[config.mk]
export PLATFORM = ihp-sg13g2
export DESIGN_NAME = piso_serializer_flat
export DESIGN_NICKNAME = d
export VERILOG_FILES = /design/src/rtl/piso_serializer_pkg.sv /design/src/rtl/piso_serializer_if.sv /design/src/rtl/piso_bit_counter.sv /design/src/rtl/piso_serializer.sv /design/src/flat_wrapper.sv
export SDC_FILE = /design/constraint.sdc
export NUM_CORES = 1
export LEC_CHECK = 0
export CAP_MARGIN = 30
export CORE_AREA = 22 22 85 88
export CTS_BUF_LIST = sg13g2_buf_8
export CTS_CLUSTER_DIAMETER = 30
export DETAILED_ROUTE_END_ITERATION = 8
export DIE_AREA = 0 0 107 110
export DONT_BUFFER_PORTS = 1
export PLACE_DENSITY = 0.43
export REMOVE_ABC_BUFFERS = 1
export SYNTH_ARGS = -nofsm -noshare
export SYNTH_HDL_FRONTEND = slang
export SYNTH_SLANG_ARGS = --single-unit
[constraint.sdc]
create_clock -name clk -period 1.3 [get_ports clk]
set_input_delay 0.195 -clock clk [delete_from_list [all_inputs] [get_ports clk]]
set_output_delay 0.195 -clock clk [all_outputs]
set_load 0.01 [all_outputs]
[src/rtl/piso_serializer_pkg.sv]
`default_nettype none
// ============================================================================
//  Module      : serializer_pkg
//  Description : Shared types and helpers for the PISO serializer slice.
//  Revision    : 1.0 - initial release
// ============================================================================
package serializer_pkg;

    // Two-state controller: waiting for a word, or shifting one out.
    typedef enum logic [0:0] {
        IDLE  = 1'b0,
        SHIFT = 1'b1
    } state_t;

    // Bit-counter width for a WIDTH-bit word (WIDTH >= 2).
    function automatic int cnt_width(input int width);
        return (width > 2) ? $clog2(width) : 1;
    endfunction

endpackage : serializer_pkg
`default_nettype wire

[src/rtl/piso_serializer_if.sv]
`default_nettype none
// ============================================================================
//  Module      : piso_serializer_if
//  Description : Parallel-word input and serial-bit output handshake bundle.
//  Revision    : 1.0 - initial release
// ============================================================================
interface piso_serializer_if #(
    parameter int WIDTH = 4
);

    logic [WIDTH-1:0] din;
    logic             din_valid;
    logic             din_ready;
    logic             sout;
    logic             sout_valid;
    logic             sout_ready;
    logic             sout_last;
    logic             busy;

    // Environment side: supplies words, consumes serial bits.
    modport master (
        output din,
        output din_valid,
        output sout_ready,
        input  din_ready,
        input  sout,
        input  sout_valid,
        input  sout_last,
        input  busy
    );

    // Serializer side.
    modport slave (
        input  din,
        input  din_valid,
        input  sout_ready,
        output din_ready,
        output sout,
        output sout_valid,
        output sout_last,
        output busy
    );

endinterface : piso_serializer_if
`default_nettype wire

[src/rtl/piso_bit_counter.sv]
`default_nettype none
// ============================================================================
//  Module      : piso_bit_counter
//  Description : Counts serial beats within a word; flags the final bit.
//  Revision    : 1.0 - initial release
// ============================================================================
module piso_bit_counter
    import serializer_pkg::*;
#(
    parameter int WIDTH = 4
) (
    input  logic clk,
    input  logic rst_n,
    input  logic clear,
    input  logic enable,
    output logic terminal
);

    localparam int            CW       = cnt_width(WIDTH);
    localparam logic [CW-1:0] LAST_IDX = CW'(WIDTH - 1);

    logic [CW-1:0] bit_cnt;

    // Clear on word load takes priority over a beat so a new word starts at 0.
    always_ff @(posedge clk or negedge rst_n) begin
        if (!rst_n) begin
            bit_cnt <= '0;
        end else if (clear) begin
            bit_cnt <= '0;
        end else if (enable) begin
            bit_cnt <= bit_cnt + CW'(1);
        end
    end

    assign terminal = (bit_cnt == LAST_IDX);

endmodule : piso_bit_counter
`default_nettype wire

[src/rtl/piso_serializer.sv]
`default_nettype none
// ============================================================================
//  Module      : piso_serializer
//  Description : Parallel-in/serial-out stage with valid/ready on both sides
//                and zero-bubble word streaming.
//  Revision    : 1.0 - initial release
// ============================================================================
module piso_serializer
    import serializer_pkg::*;
#(
    parameter int WIDTH     = 4,
    parameter bit MSB_FIRST = 1'b1
) (
    input  logic                 clk,
    input  logic                 rst_n,
    piso_serializer_if.slave     bus
);

    state_t           state;
    state_t           state_next;
    logic [WIDTH-1:0] shift_reg;
    logic [WIDTH-1:0] shift_next;
    logic             out_bit;
    logic             terminal;
    logic             in_shift;
    logic             last_bit;
    logic             beat;
    logic             accept;

    assign in_shift = (state == SHIFT);
    assign last_bit = in_shift & terminal;
    assign beat     = in_shift & bus.sout_ready;
    // Ready during the final beat lets the next word load with no gap.
    assign accept   = bus.din_valid & bus.din_ready;

    // Shift direction and output tap depend on elaboration-time word order.
    generate
        if (MSB_FIRST) begin : g_msb_first
            assign shift_next = {shift_reg[WIDTH-2:0], 1'b0};
            assign out_bit    = shift_reg[WIDTH-1];
        end else begin : g_lsb_first
            assign shift_next = {1'b0, shift_reg[WIDTH-1:1]};
            assign out_bit    = shift_reg[0];
        end
    endgenerate

    piso_bit_counter #(
        .WIDTH    (WIDTH)
    ) u_bit_counter (
        .clk      (clk),
        .rst_n    (rst_n),
        .clear    (accept),
        .enable   (beat),
        .terminal (terminal)
    );

    // State register.
    always_ff @(posedge clk or negedge rst_n) begin
        if (!rst_n) begin
            state <= IDLE;
        end else begin
            state <= state_next;
        end
    end

    // Next state: leave IDLE on a word, leave SHIFT only at a last beat with nothing queued.
    always_comb begin
        state_next = state;
        case (state)
            IDLE: begin
                if (bus.din_valid) begin
                    state_next = SHIFT;
                end
            end
            SHIFT: begin
                if (beat && terminal) begin
                    state_next = bus.din_valid ? SHIFT : IDLE;
                end
            end
            default: state_next = IDLE;
        endcase
    end

    // Shift register: load on accept, otherwise advance one position per beat.
    always_ff @(posedge clk or negedge rst_n) begin
        if (!rst_n) begin
            shift_reg <= '0;
        end else if (accept) begin
            shift_reg <= bus.din;
        end else if (beat) begin
            shift_reg <= shift_next;
        end
    end

    assign bus.din_ready  = ~in_shift | (last_bit & bus.sout_ready);
    assign bus.sout       = out_bit;
    assign bus.sout_valid = in_shift;
    assign bus.sout_last  = last_bit;
    assign bus.busy       = in_shift;

endmodule : piso_serializer
`default_nettype wire

[src/flat_wrapper.sv]
// flat-port wrapper written by rule: the top's interface ports become plain ports
module piso_serializer_flat import serializer_pkg::*;
#(
    parameter int WIDTH     = 4,
    parameter bit MSB_FIRST = 1'b1
)
  (clk, rst_n, bus_din, bus_din_valid, bus_sout_ready, bus_din_ready, bus_sout, bus_sout_valid, bus_sout_last, bus_busy);
  piso_serializer_if #(.WIDTH(WIDTH)) bus_i ();
  input  logic clk;
  input  logic rst_n;
  input wire logic [$bits(bus_i.din)-1:0] bus_din;
  input wire logic [$bits(bus_i.din_valid)-1:0] bus_din_valid;
  input wire logic [$bits(bus_i.sout_ready)-1:0] bus_sout_ready;
  output wire logic [$bits(bus_i.din_ready)-1:0] bus_din_ready;
  output wire logic [$bits(bus_i.sout)-1:0] bus_sout;
  output wire logic [$bits(bus_i.sout_valid)-1:0] bus_sout_valid;
  output wire logic [$bits(bus_i.sout_last)-1:0] bus_sout_last;
  output wire logic [$bits(bus_i.busy)-1:0] bus_busy;
  assign bus_i.din = bus_din;
  assign bus_i.din_valid = bus_din_valid;
  assign bus_i.sout_ready = bus_sout_ready;
  assign bus_din_ready = bus_i.din_ready;
  assign bus_sout = bus_i.sout;
  assign bus_sout_valid = bus_i.sout_valid;
  assign bus_sout_last = bus_i.sout_last;
  assign bus_busy = bus_i.busy;
  piso_serializer #(.WIDTH(WIDTH), .MSB_FIRST(MSB_FIRST)) u_core (.clk(clk), .rst_n(rst_n), .bus(bus_i));
endmodule
# Word-level counts from Yosys, hierarchy flattened

Cells that the tools add are included.

Logic and storage cells: 20
Bits in registers: 7
Output and inout bits: 5

Reduce and logical (&&, ||, !) cells: 2
Multiplexer cells: 7
$add $sub $neg: 1
Eq/ne operators: 1
Bitwise operators: 6

Operators with widths:

| cell                                                           | number |
|---|---|
| 4-bit 2-to-1 mux                                               | 2 |
| 1-bit bitwise AND                                              | 4 |
| 2-bit 2-to-1 mux                                               | 2 |
| 2-bit by 1-bit adder with 2-bit output (second input constant) | 1 |
| 2-bit equality test (second input constant)                    | 1 |
| 1-bit 2-to-1 mux                                               | 2 |
| 1-bit case mux with 2 select lines                             | 1 |
| 2-bit nonzero test                                             | 1 |
| 1-bit logical AND                                              | 1 |
| 1-bit inverter                                                 | 1 |
| 1-bit bitwise OR                                               | 1 |

# Longest topological paths before layout

Gate-level depths: netlist of the first run.

Depth after elaboration: 6
Depth in mapped cells: 4
Mapped depth without buffers: 3

# Hierarchy

A second synthesis of the first run with hierarchy kept.

Cell total of the unflattened synthesis: 49
Area total of the unflattened synthesis: 794.7 µm²

Modules (own cells, without submodules):

| module           | seq. area each (µm²) | times used | cells an instance | area an instance (µm²) |
|---|---|---|---|---|
| piso_serializer  | 244.9                | 1          | 40                | 620.5 |
| piso_bit_counter | 98.0                 | 1          | 9                 | 174.2 |

# Worst setup path before layout of the first run

No wires, ideal clock.

Path kind: reg2reg
Start: register u_core.state, in the netlist u_core.bus.busy
End: register u_core.shift_reg[1]
Stages on the path, launching flop included: 4
Path buffers: 1
Library setup time: 0.139 ns
Required time: 1.161 ns
Arrival time: 0.572 ns
Setup slack: 0.589 ns
Cell sequence: dfrbpq_1 > buf_8 > nand2_1 > a221oi_1

Cells in the longest elaborated chain, start to end: 5
Elaborated cells between the ends (all ways): 8
Those cells by class: mux: 1; bitwise: 6; reduce/logical: 1

Ends and longest elaborated chain:

| element                                                | RTL line              | text |
|---|---|---|
| start: declaration                                     | piso_serializer.sv:19 | `state_t state;` |
| start signal: assignment                               | piso_serializer.sv:62 | `state <= state_next;` |
| 1-bit bitwise AND                                      | piso_serializer.sv:31 | `assign last_bit = in_shift & terminal;` |
| 1-bit bitwise AND                                      | piso_serializer.sv:95 | `assign bus.din_ready = ~in_shift \| (last_bit & bus.sout_ready);` |
| 1-bit bitwise OR *                                     | piso_serializer.sv:95 |  |
| net bus_din_ready                                      | flat_wrapper.sv:14    | `output wire logic [$bits(bus_i.din_ready)-1:0] bus_din_ready;` |
| 1-bit bitwise AND *                                    | piso_serializer.sv:34 | `assign accept = bus.din_valid & bus.din_ready;` |
| 4-bit 2-to-1 mux or 2-bit nonzero test (tied branches) | n/a                   |  |
| end signal: assignment                                 | piso_serializer.sv:89 | `shift_reg <= bus.din;` |
| end signal: assignment                                 | piso_serializer.sv:91 | `shift_reg <= shift_next;` |
| end: declaration                                       | piso_serializer.sv:21 | `logic [WIDTH-1:0] shift_reg;` |

The timed path passes the listed nets; every way through them passes the cells marked *.
A chain may end at the register's enable or synchronous reset.

# Final worst setup path of the first run

Start: register u_core.state, in the netlist u_core.bus.busy
End: output bus_sout_last

Cells in the longest elaborated chain, start to end: 1

Ends and longest elaborated chain:

| element           | RTL line              | text |
|---|---|---|
| 1-bit bitwise AND | piso_serializer.sv:31 |  |
| end: declaration  | flat_wrapper.sv:17    | `output wire logic [$bits(bus_i.sout_last)-1:0] bus_sout_last;` |

No other way between the ends.

==> results of run 1 <==
[Yosys cell counts, drive strengths merged]
| cell type | number | area, sq um |
|---|---|---|
| a21oi | 3 | 27.2 |
| nor2 | 5 | 36.3 |
| and3 | 2 | 25.4 |
| o21ai | 4 | 36.3 |
| nand2 | 4 | 29.0 |
| nand4 | 1 | 10.9 |
| dfrbpq | 7 | 343 |
| nor3 | 5 | 45.4 |
| nor2b | 2 | 18.1 |
| a221oi | 1 | 14.5 |
| nand3 | 2 | 18.1 |
| inv | 3 | 16.3 |
| buf | 3 | 54.4 |
| nor4 | 2 | 43.5 |
| nand2b | 3 | 27.2 |
| mux2 | 2 | 39.9 |
[through the flow]
step                      setup WS (ns)  instances  hold WS (ns)
after floorplan                   0.514         46         0.278
after global placement            0.464         48         0.297
after detailed placement          0.463         48         0.296
after CTS                         0.369         52         0.167
after global routing              0.318         52         0.162
final                             0.380         52         0.166
[cells by family (layout without fill, tap and decap cells)]
family                 Yosys count  after routing  share of synthesized area [%]
AOI/OAI and AO/OA                8              8                           9.93
muxes                            2              2                           5.08
buffers and inverters            6              9                           9.01
and+or+nand+nor                 26             26                           32.3
DFF                              7              7                           43.6
[path summary, 6_finish.rpt]
path | to | slack [ns]
min in group clk | u_core.u_bit_counter.bit_cnt[1] | 0.18
max in group asynchronous | u_core.shift_reg[0] | 1.11
min | u_core.shift_reg[2] | 0.17
max | bus_sout_last | 0.38
min reg2reg | u_core.shift_reg[0] | 0.31
max reg2reg | u_core.u_bit_counter.bit_cnt[0] | 0.46
[report_power, final]
part | switching [W] | total, W | internal [W]
clock network | 0.0000717 | 0.000244 | 0.000172
registers | 0.0000528 | 0.000444 | 0.000391
logic | 0.0000705 | 0.000140 | 0.0000691
total | 0.000195 | 0.000827 | 0.000632
[cell type report]
| cell class | instances | share of cell area [%] |
|---|---|---|
| clock buffers | 3 | 8.61 |
| multi-input cells | 36 | 45.3 |
| clock inverters | 1 | 0.662 |
| repair buffers | 2 | 1.77 |
| inverters | 3 | 1.99 |
| flip-flops and latches | 7 | 41.7 |
[metal layers]
metal   vias to the layer above  wire length, um
Metal1                      181                -
Metal2                      151              795
Metal3                        2              751
Metal4                        0                2
Metal5                        -                0
==> results.md, run 1 <==
- The flow ran to the end, and the final reports show no timing, DRC or antenna violations.
- The number of antenna violations at the first check in global routing is 0.
- Among all stages on the critical path, the largest delay is contributed by sg13g2_dfrbpq_1.
- Together, buffers and inverters on the worst path number 1.
- The source-to-sink clock delay at the later pin of the worst-skew pair is approximately 0.12 ns.
- The largest net degree at the start of global routing is 10.
- The net count of the finished layout is 61.
- In the synthesized netlist, the number of instances is 49.
- The area taken by flip-flops and latches is 343 sq um.
- Global routing consumed, on the Metal3 layer, between 3 and 4% of the routing resources.
- The multi-input combinational cells in the finished layout cover a total of around 370 sq um.
- The element type at the critical path end is an output port.
- The final weighted congestion in routability-driven placement is ~0.46.
- After synthesis, the netlist uses 17 different library cells.
- The total wirelength of the detailed-routed design is roughly 1.5 mm.
- The start point of the critical path is u_core.bus.busy.
- The largest delay contributor family on the critical path is flip-flops.
- After synthesis, flip-flops and latches occupy between 40 and 50% of the total area.
- 0 antenna diodes ended up in the layout.
- The tightest min-delay check is of the input pin to async pin type.
- The number of global-route vias before repair is ~350.
- The clock passes through at most 2 buffers.
- Clock tree synthesis inserted a total of 3 buffers.
- The number of pins exceeding their max-slew limit in the final report is 0.
- Based on the critical path, the design can be clocked at up to 1090 MHz.
- Setup repair after global routing left no endpoint under its margin.
- The count of nets left with antenna violations once routing finished came out at 0.
- The kind of start point of the critical path is a flop.
- For the pin with the worst max-slew slack, the measured transition is about 0.15 ns.
- The overall track demand over capacity in global routing is 2.05%.
- After global routing the overflow that remains totals 0.
- The max-fanout violation count is 0.
- Traced cell by cell, the critical path runs through buf_1 > and3_1.
- The sum of negative setup slack is 0 ns.
- In this run, post-CTS hold repair placed 0 buffers.
- The wire-length estimate of the detail-placed layout is 1.22 mm.
- The floorplan die height is between 100 and 150 um.
- The setup-violating endpoint count in the final report is 0.
- Once layout is complete, the utilization of the core stands at 20.3%.
- The maximum fanout along the worst path is 7.
- The placed instances occupy a cell area of 746 sq um.
- The critical path arrival is between 0.7 and 0.8 ns.
- Relative to the synthesized area, the layout overhead comes to 4.62%.
- In this run the number of cells on the critical path is 2.
- In this run the number of H-tree levels came out at 1.
- The worst path in the final design needs a cycle of roughly 0.92 ns, including I/O delays and setup.
- The die span in x is 107 um.
- The placeable core region is 0.00404 sq mm.
- The root cell of the clock tree is sg13g2_buf_8.
- The Metal2 track demand over resource in global routing is about 5.1%.
- The worst voltage drop across the vdd grid is about 1.9 mV.
- Dividing total power by cell area gives a power density of ~1000 mW/mm^2.
- TritonCTS built the clock tree.
- The analysis attributes to cell leakage a power of approximately 200 nW.
- Total power for the finished layout comes to around 0.00083 W.
- The depth of the worst register-to-register path is 4.
- The register with the most flip-flops in the layout has 4 of them.
- The synthesized design contains 7 register bits.
- The row count is 17.
- The number of gates resized after CTS was 0.
- The average routed wire per standard cell is just under 30 um.
- Metal2 is the most crowded layer.
- The tool flagged a number of max-cap violations equal to 0.
- For this run, design rule violations remaining after detail routing come to 0.
- The total standard cell area after synthesis is a little under 800 sq um.
- The post-route cell area is around 820 sq um.
- The layout filler cell count is 291.
- The DRC violation total after the first TritonRoute iteration is 18.
- Once the floorplan was initialized, standard cells occupied between 10% and 20% of the core.
- Pin placement for this block handled 13 I/O pins.
- In this run the tightest slew margin relative to its limit is 94.0%.
- Global routing used 0% of the available Metal4 tracks.
- Clock-pin slew was measured on the worst setup and hold paths at 0.02 ns.
- The library cells used most frequently in the layout, excluding fill and tap cells, are 7 x sg13g2_dfrbpq_1, 5 x sg13g2_nor2_1, 5 x sg13g2_nor3_1.
- The total number of vias is between 300 and 400.
- Cells with a size suffix above 1 make up a little over an eighth of the layout.
- The hold violation total from the final report came to 0.
- The worst-case clock skew is around 0.0013 ns.
- The number of input and output port buffers inserted is 0.
- During tapcell insertion the tool placed 0 well taps.
- The post-CTS repair timing setup buffer count is 0.
- The most common cell after layout, fill and taps aside is sg13g2_dfrbpq_1.
- The startpoint identified for the worst register-to-register timing path is u_core.bus.busy.
- The die outline area is between 0.01 and 0.015 sq mm.
- The class of the most critical setup path is flop to output port.
- For the worst setup path, the data required time is between 1 and 1.5 ns.
- The worst path uses 70.8% of the clock period.
- The mean instance size in the synthesized netlist is roughly 16 sq um.
- The largest stage delay on the critical path is ~0.24 ns.
- For this run, the number of Yosys warnings is 1.
- Dividing the detail-routed via count by the number of cells gives between 6 and 7.
- The first-pass GRT wire length is approximately 2.4 mm.
- The pre-antenna-repair detailed-routing pass consisted of 3 iterations.
- The number of clock sinks seen by CTS is 7.
Note: power is estimated with default switching activity, not from simulation.
==> run 2: changes to the inputs <==
- PLACE_DENSITY: 0.43 -> 0.44
- clock period: 1.3 -> 0.8 ns (I/O delays scaled with it)
==> results.md, run 2 (synthesis gave the netlist of run 1 again) <==
- The flow ran to the end, and the final reports show no timing, DRC or antenna violations.
- The largest net degree at the start of global routing came to 10 (unchanged).
- Setup repair after global routing left no endpoint under its margin.
- The placeable core region is 0.00404 sq mm (unchanged).
- The smallest setup slack after layout was 0.0526 ns (-0.328 ns).
- The power share of the sequential group came to 52.3% (-1.4 points).
- The proportion of power drawn by the clock network is 28.1% (-1.4 points).
- The routed length on Metal3 was 706 um (-6.0%).
- The total power density per cell area came to 1570 mW/mm^2 (+56%).
- The average routed wire per standard cell was 26.2 um (-12%).
- For this run, the top clock speed supported by timing is roughly 1300 MHz.
- The clock slew seen by the registers of the worst setup and hold paths is 0.02 ns (about the same).
- The initial core utilization is 19.4% (unchanged).
- The count of antenna-violating nets left after detailed routing is 0 (unchanged).
- The worst voltage drop across the vdd grid is 2.59 mV (+38%).
- The overall track demand over capacity in global routing is 1.99% (-0.063 points).
- The routed design could run at a clock period as short as between 0.7 and 0.8 ns.
- The element type at the critical path end is an output port.
- The setup-violating endpoint count in the final report is 0 (unchanged).
- The maximum fanout along the worst path was 5 (-2).
- The library cell used most frequently in the layout, excluding fill and tap cells, is sg13g2_dfrbpq_1.
- The die outline area came to 0.0118 sq mm (unchanged).
- The DRC violation total after the first TritonRoute iteration is 29 (+11).
- The antenna diode instance count came to 0 (unchanged).
- The number of antenna violations at the first check in global routing is 0 (unchanged).
- The floorplan die height is 110 um (unchanged).
- The tap cell count came to 0 (unchanged).
- The overall overflow remaining after global route is 0 (unchanged).
- For this design, the slowest cell found on the critical path is sg13g2_dfrbpq_1.
- The placed standard-cell area is 778 sq um (+4.4%).
- The per-cell via count in the routed design is 6.16 (-4.1%).
- The number of clock sinks seen by CTS is 7 (unchanged).
- The slew at the pin with the worst max-slew slack is 0.141 ns (-0.0103 ns).
- The clock buffer count from CTS is 3 (unchanged).
- The number of optimization iterations in the first detailed-route pass was 4 (+1).
- The buffering stage count on the worst path with inverters included is 1 (unchanged).
- The worst-case clock skew is 0.000301 ns (-0.00103 ns).
- The first-pass GRT wire length is 2.40 mm (+1.5%).
- The maximum buffer depth of the clock tree is 2 (unchanged).
- The number of global-route vias before repair was 360 (+2.6%).
- The source-to-sink clock delay at the later pin of the worst-skew pair is 0.12 ns (about the same).
- The leakage power figure is 200 nW (-1.5%).
- Relative to the synthesized area, the layout overhead comes to 10.6%.
- The post-detailed-route DRC marker count is 0 (unchanged).
- The final critical-path share of the clock period is between 90% and 100%.
- The final HPWL from detailed placement is 1.19 mm (-2.7%).
- The max-fanout violation count is 0 (unchanged).
- The Metal4 layer wire length in the routed design is 44 um (+2100%).
- The share of post-route cells with drive strength above 1 is 21.1% (+7.6 points).
- The number of flip-flops under the largest register name was 4 (unchanged).
- The number of pins exceeding their max-slew limit in the final report was 0 (unchanged).
- The post-route cell area came to 869 sq um (+5.7%).
- The power share of the combinational group was 19.6% (+2.7 points).
- The H-tree depth is 1 (unchanged).
- The number of maximum-capacitance violations is 0 (unchanged).
- The worst endpoint required time was 0.68 ns (-0.43 ns).
- The headroom to the max-slew limit came to 94.4% (+0.41 points).
- The internal portion of total power is 0.00105 W (+67%).
- The hold violation total from the final report is 0 (unchanged).
- Leaving out fill and tap cells, the most frequent cells in the layout are 6 x sg13g2_dfrbpq_1, 5 x sg13g2_nor2_1, 5 x sg13g2_nor3_1.
- The die span in x is 107 um (unchanged).
- The class of the most critical setup path is flop to output port.
- The detailed-routing wirelength on Metal2 is 746 um (-6.2%).
- The switching power is 0.000305 W (+56%).
- The overall power of the completed layout came to 0.00136 W (+64%).
- The number of input and output port buffers inserted came to 0 (unchanged).
- Walking the worst path, the cells encountered are nand3_1 > nand2_2 > buf_2.
- The final weighted congestion in routability-driven placement is 0.464 (-0.17%).
- The sum of negative setup slack is 0 ns (unchanged).
- The total number of vias was 351 (+5.1%).
- The total wirelength of the detailed-routed design was 1.50 mm (-3.4%).
- The switching fraction of total power is 22.4% (-1.1 points).
- The critical path arrival is 0.63 ns (-0.09 ns).
- The kind of start point of the critical path is a flop.
- The CTS tree is done.
- The largest stage delay on the critical path is 0.21 ns (-0.03 ns).
- The row count is 17 (unchanged).
- The largest delay contributor family on the critical path is flip-flops.
- The number of top-level pins is 13 (unchanged).
- The root cell of the clock tree is sg13g2_buf_8.
- The net count of the finished layout is 66 (+8.2%).
- The pre-CTS setup slack came to 0.0702 ns (-0.392 ns).
- The worst hold path class is input pin to async pin.
-- run 2: cell count changes in the layout (fill, tap and decap cells not counted), sizes merged --
cell,delta
buf,+5
-- run 2: metrics by stage --
step	hold slack [ns]	std cells	utilization, %
after floorplan	0.217	46	-
after global placement	0.222	52	19.3
after detailed placement	0.222	52	19.3
after CTS	0.0943	57	21.3
after global routing	0.0905	57	21.5
final	0.0945	57	21.5
-- run 2: cell type report --
type,instances,area (sq um)
multi-input cells,36,376
repair buffers,7,56.2
flip-flops and latches,7,345
clock inverters,1,5.44
fillers,298,3170
clock buffers,3,70.8
inverters,3,16.3
-- run 2: metal layers --
metal	track usage, %	share of wire [%]	vias to the layer above
Metal3	3.06	47	6
Metal1	-	-	192
Metal4	0	2.9	0
Metal5	0	0	-
Metal2	5.11	50	153
-- run 2: worst paths after layout --
check | from | to | slack (ns) | cells after the start
max | u_core.u_bit_counter.bit_cnt[1] | bus_din_ready | 0.05 | 3
min | rst_n | u_core.shift_reg[3] | 0.09 | 0
max reg2reg | u_core.u_bit_counter.bit_cnt[1] | u_core.shift_reg[3] | 0.07 | 3
min reg2reg | u_core.u_bit_counter.bit_cnt[0] | u_core.u_bit_counter.bit_cnt[0] | 0.30 | 1
max in group asynchronous | rst_n | u_core.shift_reg[2] | 0.68 | 0
min in group clk | bus_din_valid | u_core.bus.busy | 0.10 | 1
-- run 2: power by group through the flow --
stage                     clock [W]  combinational, W  sequential (W)
after global placement            0          0.000263        0.000716
after floorplan                   0          0.000179        0.000708
after global routing       0.000406          0.000302        0.000724
after detailed placement          0          0.000261        0.000712
final                      0.000382          0.000267        0.000711
after CTS                  0.000393          0.000265        0.000709
-- run 2: repair_timing --
item,4_1_cts,5_1_grt
setup buffers,1,0
hold buffers,0,0
resized for setup,0,3
pin swaps,1,1
setup endpoints to repair,1,1
==> run 3: changes to the inputs <==
- PLACE_DENSITY: 0.44 -> 0.43
- clock period: 0.8 -> 0.9 ns (I/O delays scaled with it)
==> results.md, run 3 (synthesis gave the netlist of run 1 again) <==
- The run finished with clean final reports.
- The tap cell count is 0 (unchanged).
- The number of input and output port buffers inserted was 0 (unchanged).
- The post-detailed-route DRC marker count is 0 (unchanged).
- The worst-case clock skew is 0.000632 ns (+0.000331 ns).
- The floorplan die height was 110 um (unchanged).
- The tree is rooted in a sg13g2_buf_8.
- The number of pins exceeding their max-slew limit in the final report was 0 (unchanged).
- The count of antenna-violating nets left after detailed routing is 0 (unchanged).
- The internal portion of total power is 0.000922 W (-13%).
- The headroom to the max-slew limit is 94.0% (-0.33 points).
- The CTS tree is done.
- The share of post-route cells with drive strength above 1 is 17.0% (-4.1 points).
- The DRC violation total after the first TritonRoute iteration is 13 (-55%).
- The proportion of power drawn by the clock network came to 28.5% (+0.4 points).
- The pre-CTS setup slack is 0.132 ns (+0.0615 ns).
- The per-cell via count in the routed design is 6.53 (+6.0%).
- The final HPWL from detailed placement is 1.21 mm (+1.2%).
- The number of clock sinks seen by CTS is 7 (unchanged).
- The most common cell after layout, fill and taps aside is sg13g2_dfrbpq_1.
- The overall track demand over capacity in global routing was 1.94% (-0.045 points).
- Setup repair after global routing left no endpoint under its margin.
- The net count of the finished layout is 62 (-6.1%).
- The overall overflow remaining after global route is 0 (unchanged).
- The final critical-path share of the clock period is just over 90%.
- The max-fanout violation count is 0 (unchanged).
- The die outline area is 0.0118 sq mm (unchanged).
- The power share of the sequential group is 54.0% (+1.7 points).
- The worst endpoint required time is 0.76 ns (+0.08 ns).
- The total power density per cell area came to 1430 mW/mm^2 (-8.6%).
- Walking the worst path, the cells encountered are buf_2 > nand2_1 > buf_1.
- The register-to-register setup slack is 0.15 ns (+0.08 ns).
- The final critical path time including I/O delays and setup is 0.836 ns.
- The busiest layer in global routing is Metal2.
- The critical path arrival was 0.70 ns (+0.07 ns).
- The Metal4 layer usage reported by global route is 0.0408% (+0.041 points).
- The number of optimization iterations in the first detailed-route pass came to 3 (-1).
- The leakage power figure is 202 nW (+0.82%).
- The largest individual stage delay along the critical path comes from the cell sg13g2_dfrbpq_1.
- The total wirelength of the detailed-routed design was 1.49 mm (-0.27%).
- The source-to-sink clock delay at the later pin of the worst-skew pair is 0.12 ns (about the same).
- The hold violation total from the final report is 0 (unchanged).
- The average routed wire per standard cell is 28.2 um (+7.3%).
- The maximum buffer depth of the clock tree is 2 (unchanged).
- The start point of the critical path is u_core.bus.busy.
- The slew at the pin with the worst max-slew slack came to 0.149 ns (+0.00820 ns).
- The sum of negative setup slack is 0 ns (unchanged).
- The initial core utilization is 19.4% (unchanged).
- The class of the most critical setup path is flop to output port.
- The placeable core region is 0.00404 sq mm (unchanged).
- The number of top-level pins is 13 (unchanged).
- The antenna diode instance count is 0 (unchanged).
- The H-tree depth is 1 (unchanged).
- The worst voltage drop across the vdd grid is 2.69 mV (+3.7%).
- The number of flip-flops under the largest register name was 4 (unchanged).
- The number of global-route vias before repair was 342 (-5.0%).
- The final weighted congestion in routability-driven placement is 0.466 (+0.41%).
- The kind of start point of the critical path is a flop.
- The clock buffer count from CTS is 3 (unchanged).
- The first-pass GRT wire length is 2.30 mm (-4.5%).
- The maximum fanout along the worst path is 8 (+3).
- The Metal2 track demand over resource in global routing was 5.02% (-0.082 points).
- Leaving out fill and tap cells, the most frequent cells in the layout are 6 x sg13g2_dfrbpq_1, 5 x sg13g2_nor2_1, 5 x sg13g2_nor3_1.
- The largest net degree at the start of global routing was 10 (unchanged).
- The number of hold-repair buffers added at the cts stage is 0 (unchanged).
- The startpoint identified for the worst register-to-register timing path is u_core.bus.busy.
- The worst hold path class is input pin to async pin.
- The die span in x came to 107 um (unchanged).
- The clock slew seen by the registers of the worst setup and hold paths came to 0.02 ns (about the same).
- The largest stage delay on the critical path is 0.22 ns (about the same).
- Static timing analysis puts the maximum clock frequency at 1200 MHz.
- The number of maximum-capacitance violations is 0 (unchanged).
- The switching power is 0.000270 W (-12%).
- STA classifies the critical path endpoint as an output port.
- The setup-violating endpoint count in the final report was 0 (unchanged).
- The number of antenna violations at the first check in global routing is 0 (unchanged).
- The power share of the combinational group is 17.4% (-2.2 points).
- The total number of vias is 346 (-1.4%).
- The synthesis-to-finish area growth is 6.00%.
- The row count is 17 (unchanged).
- The smallest setup slack after layout is 0.0640 ns (+0.0115 ns).
- The Metal3 track demand over resource was 2.93% (-0.13 points).
- The switching fraction of total power came to 22.6% (+0.22 points).
[run 3: layer usage]
layer	vias to the layer above	share of wire, %	routed length (um)
Metal1	184	-	-
Metal2	158	54	805
Metal3	4	46	679
Metal4	0	0.47	7
Metal5	-	0	0
[run 3: worst max-delay path: cells and delay by family, from the launching register on]
| kind | cells | cell delay (ns) |
|---|---|---|
| flip-flops | 1 | 0.22 |
| AND/OR/NAND/NOR | 1 | 0.11 |
| buffers and inverters | 2 | 0.25 |
[run 3: final cells by class]
| type | count | area [sq um] |
|---|---|---|
| clock buffers | 3 | 70.8 |
| clock inverters | 1 | 5.44 |
| fillers | 299 | 3210 |
| inverters | 3 | 16.3 |
| multi-input cells | 36 | 372 |
| flip-flops and latches | 7 | 345 |
| repair buffers | 3 | 23.6 |
[run 3: path summary, 6_finish.rpt]
path                            depth (start not counted)                   to
max in group asynchronous                               0  u_core.shift_reg[1]
worst min-delay path                                    0  u_core.shift_reg[3]
worst min register to register                          2  u_core.shift_reg[0]
worst max-delay path                                    3        bus_din_ready
worst max register to register                          3  u_core.shift_reg[1]
min in group clk                                        1      u_core.bus.busy
[run 3: what timing repair did]
| item | in CTS | in global routing |
|---|---|---|
| setup endpoints to repair | 0 | 1 |
| setup buffers | 0 | 0 |
| resized for setup | 0 | 1 |
[run 3: stage by stage]
step / instances / power [W] / hold WS (ns) / util [%] / instance area, sq um
floorplan: 46 / 0.000788 / 0.232 / - / 731
global placement: 49 / 0.000856 / 0.237 / 18.7 / 755
detailed placement: 49 / 0.000855 / 0.236 / 18.7 / 755
CTS: 53 / 0.00120 / 0.110 / 20.6 / 831
global route: 53 / 0.00126 / 0.102 / 20.6 / 833
finish: 53 / 0.00119 / 0.109 / 20.6 / 833
[run 3: power by group through the flow]
stage	Combinational (W)	Sequential, W	Clock (W)
after floorplan	0.000159	0.000630	0
after global placement	0.000213	0.000643	0
after detailed placement	0.000215	0.000641	0
after CTS	0.000213	0.000639	0.000348
after global routing	0.000236	0.000656	0.000368
final	0.000208	0.000644	0.000340
